$ cat src/rtl/gelato_wb_arbiter.sv
// gelato_wb_arbiter: round-robin merge of NUM_SRC execution-unit writeback
// channels into the single register-file writeback port, with a one-entry
// registered output stage and valid/ready handshakes on both sides.
// Optional build macro GELATO_WB_ARB_STATS_EN adds per-source grant counters
// (grant_count) and a downstream stall counter (stall_count).
module gelato_wb_arbiter #(
  parameter int NUM_SRC    = 3,
  parameter int DATA_WIDTH = 64,
  localparam int SRC_W     = $clog2(NUM_SRC)
) (
  input  logic                            clk,
  input  logic                            rst_n,
  input  logic                            rdy,
  input  logic [NUM_SRC-1:0]              src_valid,
  output logic [NUM_SRC-1:0]              src_ready,
  input  logic [NUM_SRC*DATA_WIDTH-1:0]   src_data,
  output logic                            wb_valid,
  input  logic                            wb_ready,
  output logic [DATA_WIDTH-1:0]           wb_data,
  output logic [SRC_W-1:0]                wb_src
`ifdef GELATO_WB_ARB_STATS_EN
  ,
  output logic [NUM_SRC*32-1:0]           grant_count,
  output logic [31:0]                     stall_count
`endif
);

  localparam int unsigned N = NUM_SRC;

  logic                  wb_valid_q;
  logic [DATA_WIDTH-1:0] wb_data_q;
  logic [SRC_W-1:0]      wb_src_q;
  logic [SRC_W-1:0]      last_grant_q;

  logic                  load;
  logic                  any_valid;
  logic                  grant;
  logic [SRC_W-1:0]      winner;
  logic [DATA_WIDTH-1:0] win_data;

  assign load      = rdy && (!wb_valid_q || wb_ready);
  assign any_valid = |src_valid;
  assign grant     = rst_n && load && any_valid;

  // Round-robin pick: the modulo scan from last_grant+1 is split into an
  // "above pointer" pass and a wrapped "at or below pointer" pass.
  always_comb begin
    logic             hi_found;
    logic             lo_found;
    logic [SRC_W-1:0] hi_win;
    logic [SRC_W-1:0] lo_win;
    hi_found = 1'b0;
    lo_found = 1'b0;
    hi_win   = '0;
    lo_win   = '0;
    for (int unsigned i = 0; i < N; i++) begin
      if (src_valid[i]) begin
        if (SRC_W'(i) > last_grant_q) begin
          if (!hi_found) begin
            hi_found = 1'b1;
            hi_win   = SRC_W'(i);
          end
        end else if (!lo_found) begin
          lo_found = 1'b1;
          lo_win   = SRC_W'(i);
        end
      end
    end
    winner = hi_found ? hi_win : lo_win;
  end

  // Payload mux and one-hot accept for the winning source.
  always_comb begin
    win_data  = '0;
    src_ready = '0;
    for (int unsigned i = 0; i < N; i++) begin
      if (winner == SRC_W'(i)) begin
        win_data     = src_data[i*DATA_WIDTH +: DATA_WIDTH];
        src_ready[i] = grant;
      end
    end
  end

  // Output stage and fairness pointer; pointer moves only on accepted grants.
  always_ff @(posedge clk) begin
    if (!rst_n) begin
      wb_valid_q   <= 1'b0;
      wb_data_q    <= '0;
      wb_src_q     <= '0;
      last_grant_q <= SRC_W'(N - 1);
    end else if (load) begin
      if (any_valid) begin
        wb_valid_q   <= 1'b1;
        wb_data_q    <= win_data;
        wb_src_q     <= winner;
        last_grant_q <= winner;
      end else begin
        wb_valid_q <= 1'b0;
      end
    end
  end

  assign wb_valid = wb_valid_q;
  assign wb_data  = wb_data_q;
  assign wb_src   = wb_src_q;

`ifdef GELATO_WB_ARB_STATS_EN
  logic [NUM_SRC*32-1:0] grant_count_q;
  logic [31:0]           stall_count_q;

  // Per-source handshake counters and downstream stall counter (wrapping).
  always_ff @(posedge clk) begin
    if (!rst_n) begin
      grant_count_q <= '0;
      stall_count_q <= '0;
    end else begin
      for (int unsigned i = 0; i < N; i++) begin
        if (src_valid[i] && src_ready[i]) begin
          grant_count_q[i*32 +: 32] <= grant_count_q[i*32 +: 32] + 32'd1;
        end
      end
      if (rdy && wb_valid_q && !wb_ready) begin
        stall_count_q <= stall_count_q + 32'd1;
      end
    end
  end

  assign grant_count = grant_count_q;
  assign stall_count = stall_count_q;
`endif

endmodule
$ cat config.mk
export PLATFORM = ihp-sg13g2
export DESIGN_NAME = gelato_wb_arbiter
export DESIGN_NICKNAME = d
export VERILOG_FILES = /design/src/rtl/gelato_wb_arbiter.sv
export SDC_FILE = /design/constraint.sdc
export NUM_CORES = 1
export LEC_CHECK = 0
export BUFFER_PORTS_ARGS = -buffer_cell sg13g2_buf_4
export CORE_ASPECT_RATIO = 1.25
export CORE_UTILIZATION = 50
export CTS_CLUSTER_DIAMETER = 80
export DETAILED_ROUTE_END_ITERATION = 12
export PLACE_DENSITY = 0.86
export RECOVER_POWER = 50
export SLEW_MARGIN = 20
export SYNTH_ARGS = -nofsm -noshare
export SYNTH_HDL_FRONTEND = slang
export SYNTH_SLANG_ARGS = --single-unit
$ cat constraint.sdc
create_clock -name clk -period 2.1 [get_ports clk]
set_input_delay 0.525 -clock clk [delete_from_list [all_inputs] [get_ports clk]]
set_output_delay 0.525 -clock clk [all_outputs]
set_load 0.02 [all_outputs]
Yosys cells after proc, flatten, opt, wreduce, memory -nomap -nowiden
Cells that the tools add are included.

Input bits: 199. Register bits after elaboration: 69.

Order comparisons: 2. Multiplexer cells: 26. Reduce and logical (&&, ||, !) cells: 8. Eq/ne operators: 2.

Operators by type and width (number): 64-bit two-way mux (3); 1-bit two-way mux (16); 2-bit two-way mux (7); 1-bit logical AND (3); 3-bit OR reduction (1); 2-bit by 1-bit == test with 1-bit output (second input constant) (1); 2-bit == test (second input constant) (1); 1-bit by 2-bit > comparator with 1-bit output (first input constant) (1); 2-bit > comparator (first input constant) (1); 2-bit zero test (1); 2-bit AND reduction (1); 1-bit zero test (1); 1-bit logical OR (1).

Depth between registers and ports, before layout
Gate-level depths: netlist of run 1.

Depth after elaboration: 12. Gate-level depth with buffers: 8. Depth with buffers taken out: 4.

Worst setup path before layout of run 1
Ideal clock, no wire load.

Kind: in2out. Start: input port src_valid[1]. End: output port src_ready[1]. Data required time: 1.575 ns. Setup slack: 0.352 ns. Data arrival time: 1.223 ns. Stages on the path: 7. Path through: buf_8 > or3_1 > and3_1 > buf_8 > buf_16 > buf_16 > and4_1.

Word-level cells in the longest chain between the ends: 7. Elaborated cells on any way between the ends: 17. Classes of those cells: eq/ne (1); mux (14); reduce/logical (2).

RTL lines: start: declaration (RTL line 14) `input logic [NUM_SRC-1:0] src_valid,`; 1-bit two-way mux (RTL line 57) `if (src_valid[i]) begin`; 2-bit two-way mux, on equally long branches (RTL line 63, 59); 2-bit two-way mux (RTL line 58) `if (SRC_W'(i) > last_grant_q) begin`; 2-bit two-way mux (RTL line 57); 2-bit two-way mux (RTL line 69) `winner = hi_found ? hi_win : lo_win;`; 2-bit by 1-bit == test with 1-bit output (RTL line 77) `if (winner == SRC_W'(i)) begin`; 1-bit two-way mux (*) (RTL line 77); end: declaration (RTL line 15) `output logic [NUM_SRC-1:0] src_ready,`.

Every way passes the cells marked *; elsewhere a longest branch is shown, timed or not.

Worst setup path in the final report of run 1
Start: input port src_valid[1]. End: output port src_ready[0].

Word-level cells in the longest chain between the ends: 7. Elaborated cells on any way between the ends: 17. Classes of those cells: mux (14); reduce/logical (3).

RTL lines (RTL line): 1-bit two-way mux (57); 2-bit two-way mux, on equally long branches (63, 59); 2-bit two-way mux (58); 2-bit two-way mux (57); 2-bit two-way mux (69); 2-bit zero test (77); 1-bit two-way mux (*) (77).

Marks and branches as above.

==> results of run 1 <==
-- cell type report --
class,instances,area (µm²),share of cell area [%]
flip-flops and latches,68,3330,26.6
tie cells,68,494,3.94
clock buffers,17,749,5.98
clock inverters,12,65.3,0.521
multi-input cells,412,3870,30.9
inverters,1,5.44,0.0434
repair buffers,353,4020,32.1
-- worst paths after layout --
| path | cells past startpoint | from | to | slack [ns] |
|---|---|---|---|---|
| max | 6 | src_valid[1] | src_ready[0] | 0.16 |
| min | 2 | wb_src[1] | wb_src[1] | 0.30 |
| max reg2reg | 7 | wb_valid | wb_data[46] | 0.71 |
| min reg2reg | 2 | wb_src[1] | wb_src[1] | 0.30 |
-- tightest hold or removal path: stages (launching register included) --
cell and delay, ns:
dfrbpq_1 0.17, nand2_1 0.04, a21oi_1 0.06
-- metrics by stage --
stage          instance area [µm²]  instances  hold WS (ns)  power (mW)
2_1_floorplan                 8680        614         0.301        2.39
6_report                     12500        931         0.303        4.33
5_1_grt                      12500        931         0.323        4.48
4_1_cts                      13000        931         0.310        4.41
3_3_place_gp                 12200        902         0.296        2.74
3_5_place_dp                 12200        902         0.301        2.76
-- layout by cell type (no fill, tap or decap), types with 2 or more instances in the layout --
cell type	count
and3_1	2
buf_16	16
buf_2	2
buf_1	151
a21oi_1	132
nor2b_1	2
tiehi	68
buf_4	200
dfrbpq_1	68
inv_1	13
and2_1	128
nand3_1	4
o21ai_1	66
nand2_1	6
a22oi_1	64
and4_1	2
or2_1	3
-- state kept, by name (all words and copies together) (netlist names) --
name,flops
last_grant_q,1
wb_data,64
wb_src,2
wb_valid,1
-- per-layer routing --
layer,part of all wire [%],vias to the layer above
Metal1,-,2688
Metal2,55,2448
Metal3,39,269
Metal4,6.5,2
Metal5,0.023,-
-- cells by family (layout without fill, tap and decap cells) --
kind of cell | after synthesis | count (layout) | synth area share, %
AO/OA/AOI/OAI | 262 | 262 | 30.4
AND/OR/NAND/NOR | 150 | 150 | 16.8
flip-flops | 68 | 68 | 40.6
buffers and inverters | 66 | 383 | 12.1
other | 1 | 68 | 0.0886
-- power groups by stage --
stage               clock network, mW  logic (mW)  registers (mW)
floorplan                           0       0.395            2.00
global placement                    0       0.798            1.95
detailed placement                  0       0.813            1.95
CTS                              1.65       0.822            1.94
global route                     1.72       0.824            1.94
finish                           1.64       0.759            1.93
==> out/results.tsv, run 1 <==
metric	value	unit
outcome	complete, but fails checks	
violations	fanout limit	
drv_cap	0	
hold_viol	0	
postCtsSetupBuffers	0	
synthesis.area	8200	µm²
antenna_found_initial	0	
p_int	3.40	mW
synthMostInstantiatedCell	a21oi_1	
yosysSeqAreaShare	40.6	%
comb_power_share	17.5	%
cts_hold_buf	0	
final_util	78.4	%
fin_tns_setup	0	ns
setup_viol	0	
wl_metal2	14600	µm
clk_latency	0.30	ns
synthTopCellsByArea	dfrbpq_1 (41%), a21oi_1 (15%), and2_1 (14%), a22oi_1 (8.5%), o21ai_1 (7.3%)	
gr-usage-metal3	18.0	%
row_count	37	
ys_ff_latch	68	
synth.top_cell.area_share	40.6	%
fmax	515	MHz
wl_metal3	10300	µm
cp_cell_sequence	buf_1, or3_1, and3_1, buf_1, and3_1, buf_4	
htreeDepth	4	
die_area	26600	µm²
vias	5407	
worstPathArrival	1.42	ns
grtUsagemetal2	37.1	%
drt_iter0_markers	433	
switching_share	21.4	%
ant_nets	0	
clk_path_buf_depth	2	
dr.pass1.iters	5	
fp.dieW	150	µm
nWellTaps	0	
num-nets-final	1120	
pre_cts_ws	0.253	ns
p_clk_share	37.9	%
start_util	51.3	%
diodes	0	
timing_worst_setup_path_type	input pin to output pin	
rsz0062_at_grt	no	
cp-start-kind	input pin	
fp.dieH	178	µm
grt_max_degree	17	
timing.final.crit_share	92.4	%
via_per_inst	5.81	
track_usage	13.4	%
p_leak	330	nW
syn2layout_area_growth	52.9	%
min_path_type	flop to flop	
grt_util_metal4	0.581	%
ys_warn_count	1	
fin_ws	0.159	ns
finClkSkew	0.00747	ns
routed_wl	26600	µm
grt_first_pass_wirelength	39100	µm
synthFlopType	dfrbpq_1	
core_area	16000	µm²
fillers	705	
cp.buffers_inverters	3	
netlist_instances	547	
cts_resized	0	
route.detailed.drc	0	
top_usage_layer	Metal2	
clkTransAtPathRegs	0.03	ns
cts_root_buf	buf_8	
worst-path-max-fanout	7	
slew_headroom	91.6	%
wl_per_cell	28.6	µm
crit_family	simple AND/OR/NAND/NOR gates	
synthTopCellsByCount	a21oi_1 (132), and2_1 (128), dfrbpq_1 (68), o21ai_1 (66), a22oi_1 (64)	
synth_cell_type_count	21	
io_buffers	268	
p_per_area	345	nW/µm²
cts_buffers	17	
grt_pass1_vias	5325	
vdd_drop_max	0.00850	V
power_switching	0.927	mW
grt-ovfl-total	0	
dr_wl_metal4	1740	µm
slowest_delay	0.22	ns
tightest_slew	0.211	ns
synth_top_area_cell	dfrbpq_1	
io_pins	269	
finalCriticalPeriod	1.94	ns
globalplace.congestion	0.565	
critPathCaptureType	output pin	
cts_tree	built	
avgSynthCellArea	15.0	µm²
drv_fanout	1	
slowest_stage	and3_1	
drv_slew	0	
dpl.hpwl	21900	µm
drive_above_1_share	23.5	%
required	1.57	ns
numClockSinks	68	
seqPwrFrac	44.6	%
Power figures use the tool's default switching activity.
==> run 2: changes to the inputs <==
--- a/config.mk
+++ b/config.mk
@@ -5,12 +5,13 @@
 export SDC_FILE = /design/constraint.sdc
 export NUM_CORES = 1
 export LEC_CHECK = 0
+export ABC_AREA = 1
 export BUFFER_PORTS_ARGS = -buffer_cell sg13g2_buf_4
 export CORE_ASPECT_RATIO = 1.25
 export CORE_UTILIZATION = 50
 export CTS_CLUSTER_DIAMETER = 80
 export DETAILED_ROUTE_END_ITERATION = 12
-export PLACE_DENSITY = 0.86
+export PLACE_DENSITY = 0.84
 export RECOVER_POWER = 50
 export SLEW_MARGIN = 20
 export SYNTH_ARGS = -nofsm -noshare
==> out/results.tsv, run 2 <==
metric	value	unit
antenna_found_initial	0	
io_pins	269	
globalplace.congestion	0.583	
routed_wl	26200	µm
netlist_instances	739	
numClockSinks	68	
critPathCaptureType	output pin	
final_cells	1133	
drv_cap	0	
tightest_slew	0.298	ns
cts_root_buf	buf_8	
clk_path_buf_depth	2	
postCtsSetupBuffers	0	
r2r_cells	9	
drv_slew	0	
dr.pass1.iters	5	
via_per_inst	4.99	
worst-path-max-fanout	7	
finalCriticalPeriod	1.80	ns
grt-ovfl-total	0	
largest_reg_flops	64	
yosysSeqAreaShare	37.0	%
drv_fanout	1	
synth.top_cell.area_share	37.0	%
synthTopCellsByCount	nand2_1 (167), nand3_1 (130), inv_1 (85), a21oi_1 (69)	
start_util	51.1	%
dpl.hpwl	22100	µm
wl_per_cell	23.2	µm
cts_tree	built	
drive_above_1_share	19.9	%
routed.top_layer	Metal4	
p_leak	347	nW
fp.dieW	155	µm
fp.dieH	185	µm
layout_common_cells	buf_4 (200), nand2_1 (167), buf_1 (156)	
clkTransAtPathRegs	0.03	ns
timing.final.crit_share	85.5	%
fillers	899	
final_common_cell	buf_4	
reg2reg_to	wb_data[37]	
synthTopCellsByArea	dfrbpq_1 (37%), nand2_1 (13%), nand3_1 (13%), a21oi_1 (6.9%), nor2b_1 (6.4%)	
ant_nets	0	
cp-start-kind	input pin	
diodes	0	
ys_ff_latch	68	
syn2layout_area_growth	50.0	%
synth_cell_type_count	20	
synthesis.area	9010	µm²
fin_tns_setup	0	ns
grt_first_pass_wirelength	38700	µm
worstHoldPathCells	2	
dr_wl_metal4	1040	µm
fmax	557	MHz
ys_warn_count	1	
grt_pass1_vias	5704	
io_buffers	268	
synthMostInstantiatedCell	nand2_1	
clk_latency	0.30	ns
cts_buffers	17	
wl_metal2	14900	µm
finClkSkew	0.00755	ns
place_inst	1104	
cts_hold_buf	0	
htreeDepth	4	
vdd_drop_max	0.00809	V
core_area	17600	µm²
hold_path_end	wb_src[1]	
p_per_area	327	nW/µm²
hp-start	wb_src[1]	
grt_max_degree	17	
row_count	39	
rsz0062_at_grt	no	
track_usage	12.2	%
die_area	28700	µm²
timing_worst_setup_path_type	input pin to output pin	
drt_iter0_markers	277	
vias	5656	
num-nets-final	1322	
required	1.57	ns
worstPathArrival	1.27	ns
min_path_type	flop to flop	
route.detailed.drc	0	
avgSynthCellArea	12.2	µm²
outcome	complete, but fails checks	
nWellTaps	0	
cts_resized	0	
rrSetupSlack	0.73	ns
violations	fanout limit	
hold_viol	0	
synthFlopType	dfrbpq_1	
setup_viol	0	
synth_top_area_cell	dfrbpq_1	
slew_headroom	88.1	%
r2r_start	wb_valid	
wl_metal3	10300	µm
[run 2: cell count changes after synthesis, sizes merged, moves of 63 or more]
| cell | change |
|---|---|
| nand2 | +161 |
| and2 | -128 |
| nand3 | +126 |
| inv | +87 |
| nor2 | +72 |
| a22oi | -64 |
| a21oi | -63 |
| nor2b | +63 |
[run 2: logic make-up after synthesis]
logic type             count (synthesis)  synth area share (%)
AO/OA/AOI/OAI                         85                  8.56
buffers and inverters                147                  14.9
flip-flops                            68                  37.0
other                                  1                0.0805
AND/OR/NAND/NOR                      438                  39.5
[run 2: where the power goes]
part	internal [mW]	switching (mW)
clock network	1.16	0.479
logic	0.395	0.459
registers	1.90	0.0337
[run 2: worst max-delay path by stage]
stage | start | endpoint | depth (start not counted)
floorplan | src_valid[2] | src_ready[0] | 8
global placement | src_valid[1] | wb_data[48] | 11
detailed placement | src_valid[1] | src_ready[2] | 7
CTS | src_valid[1] | src_ready[2] | 7
global route | src_valid[1] | src_ready[2] | 7
finish | src_valid[1] | src_ready[2] | 7
[run 2: layer usage]
metal / up-vias / GRT usage (%)
Metal1: 3087 / -
Metal2: 2415 / 33.0
Metal3: 154 / 17.2
Metal4: 0 / 0.559
Metal5: - / 0
[run 2: worst max-delay path, cell delays in order]
cell and delay [ns]:
buf_4 0.08, nor2_2 0.05, nand2_1 0.03, nor2b_2 0.20
nand3_1 0.17, nor2_1 0.09, buf_4 0.13
[run 2: per-stage QoR]
stage	util [%]	instance area, µm²	setup slack, ns	power, mW	hold slack (ns)
6_report	76.7	13500	0.304	4.42	0.326
4_1_cts	79.5	14000	0.307	4.52	0.328
2_1_floorplan	-	9500	0.426	2.45	0.295
5_1_grt	76.7	13500	0.217	4.59	0.337
3_3_place_gp	74.8	13200	0.346	2.85	0.303
3_5_place_dp	74.8	13200	0.308	2.87	0.318
[run 2: layout make-up]
cell class	instances	area [µm²]	share of cell area, %
multi-input combinational	523	4330	32.1
timing repair buffer	357	4050	30.0
sequential	68	3330	24.7
clock buffer	17	749	5.55
tie	68	494	3.65
inverter	88	492	3.64
clock inverter	12	65.3	0.483
==> run 3: changes to the inputs <==
--- a/config.mk
+++ b/config.mk
@@ -13,6 +13,7 @@
 export DETAILED_ROUTE_END_ITERATION = 12
 export PLACE_DENSITY = 0.84
 export RECOVER_POWER = 50
+export REMOVE_ABC_BUFFERS = 1
 export SLEW_MARGIN = 20
 export SYNTH_ARGS = -nofsm -noshare
 export SYNTH_HDL_FRONTEND = slang
==> out/results.tsv, run 3 (same netlist as run 2, synthesis figures left out) <==
metric	value	unit
fin_tns_setup	0	ns
grt-ovfl-total	0	
htreeDepth	4	
diodes	0	
num-nets-final	1319	
wl_per_cell	22.7	µm
rrSetupSlack	0.65	ns
pre_cts_ws	0.259	ns
vdd_drop_max	0.00457	V
fp.dieW	155	µm
fmax	525	MHz
fp.dieH	185	µm
io_pins	269	
min_path_type	flop to flop	
slew_headroom	84.7	%
timing.final.crit_share	90.7	%
drv_fanout	1	
setup_viol	0	
vias	5596	
cts_tree	built	
io_buffers	268	
grt_max_degree	17	
cts_root_buf	buf_8	
cp-start-kind	input pin	
clk_latency	0.29	ns
via_per_inst	4.95	
core_area	17600	µm²
hp-start	wb_src[1]	
numClockSinks	68	
cts_resized	0	
layout_common_cells	buf_4 (204), nand2_1 (167), buf_1 (145)	
comb_power_share	19.4	%
outcome	complete, but fails checks	
ant_nets	0	
clkTransAtPathRegs	0.03	ns
required	1.57	ns
die_area	28700	µm²
worstHoldPathCells	2	
start_util	51.1	%
globalplace.congestion	0.575	
p_int	3.45	mW
grt_first_pass_wirelength	39400	µm
track_usage	12.2	%
grt_pass1_vias	5755	
power_switching	0.966	mW
clk_path_buf_depth	2	
p_leak	351	nW
worst-path-max-fanout	5	
final_common_cell	buf_4	
row_count	39	
worstPathArrival	1.38	ns
finClkSkew	0.00416	ns
drt_iter0_markers	336	
dpl.hpwl	21800	µm
r2r_start	last_grant_q[1]	
finalCriticalPeriod	1.90	ns
route.detailed.drc	0	
largest_reg_flops	64	
cts_buffers	17	
r2r_cells	10	
nWellTaps	0	
reg2reg_to	wb_data[55]	
dr.pass1.iters	4	
violations	fanout limit	
postCtsSetupBuffers	0	
hold_path_end	wb_src[1]	
routed_wl	25700	µm
drive_above_1_share	20.5	%
fin_ws	0.195	ns
hold_viol	0	
p_per_area	327	nW/µm²
switching_share	21.9	%
rsz0062_at_grt	no	
drv_cap	0	
tightest_slew	0.383	ns
antenna_found_initial	0	
p_clk_share	36.9	%
syn2layout_area_growth	50.0	%
timing_worst_setup_path_type	input pin to output pin	
critPathCaptureType	output pin	
seqPwrFrac	43.7	%
whs	0.313	ns
drv_slew	0	
cts_hold_buf	0	
## run 3: per-stage QoR
step | utilization [%] | power, mW | cell area, µm² | instances
after floorplan | - | 2.37 | 8650 | 747
after detailed placement | 74.8 | 2.87 | 13200 | 1101
after global routing | 76.7 | 4.59 | 13500 | 1130
after CTS | 79.4 | 4.51 | 14000 | 1130
final | 76.7 | 4.41 | 13500 | 1130
after global placement | 74.8 | 2.85 | 13200 | 1101
## run 3: metal layers
layer	part of all wire, %	global-route usage [%]	routed length (µm)
Metal5	0	0	0
Metal2	56	32.4	14400
Metal4	2.9	0.256	750
Metal3	41	17.8	10600
## run 3: worst max-delay path, stage by stage
cell and delay (ns):
buf_4 0.07, nor2_1 0.06, nand2_1 0.05, nor2b_1 0.25
nand2_1 0.13, nor3_1 0.15, buf_4 0.15
## run 3: worst max-delay path by stage
stage | startpoint | end | slack [ns] | depth (start not counted)
floorplan | src_valid[2] | src_ready[0] | -0.60 | 6
global placement | src_valid[1] | src_ready[2] | 0.32 | 5
detailed placement | src_valid[2] | wb_data[57] | 0.26 | 12
CTS | src_valid[2] | src_ready[0] | 0.30 | 8
global route | src_valid[1] | src_ready[0] | 0.15 | 7
finish | src_valid[1] | src_ready[0] | 0.20 | 7
## run 3: power groups by stage
stage                     sequential [mW]  combinational, mW  clock [mW]
after CTS                            1.94              0.928        1.64
after detailed placement             1.95              0.920           0
final                                1.93              0.858        1.63
after global routing                 1.94              0.949        1.70
after global placement               1.95              0.909           0
after floorplan                      2.01              0.365           0
## run 3: area by class of cell
class,instances,area [µm²]
Clock buffer,17,749
Clock inverter,12,65.3
Fill cell,877,4100
Inverter,88,492
Multi-Input combinational cell,523,4330
Sequential cell,68,3330
Tie cell,68,494
Timing Repair Buffer,354,4060
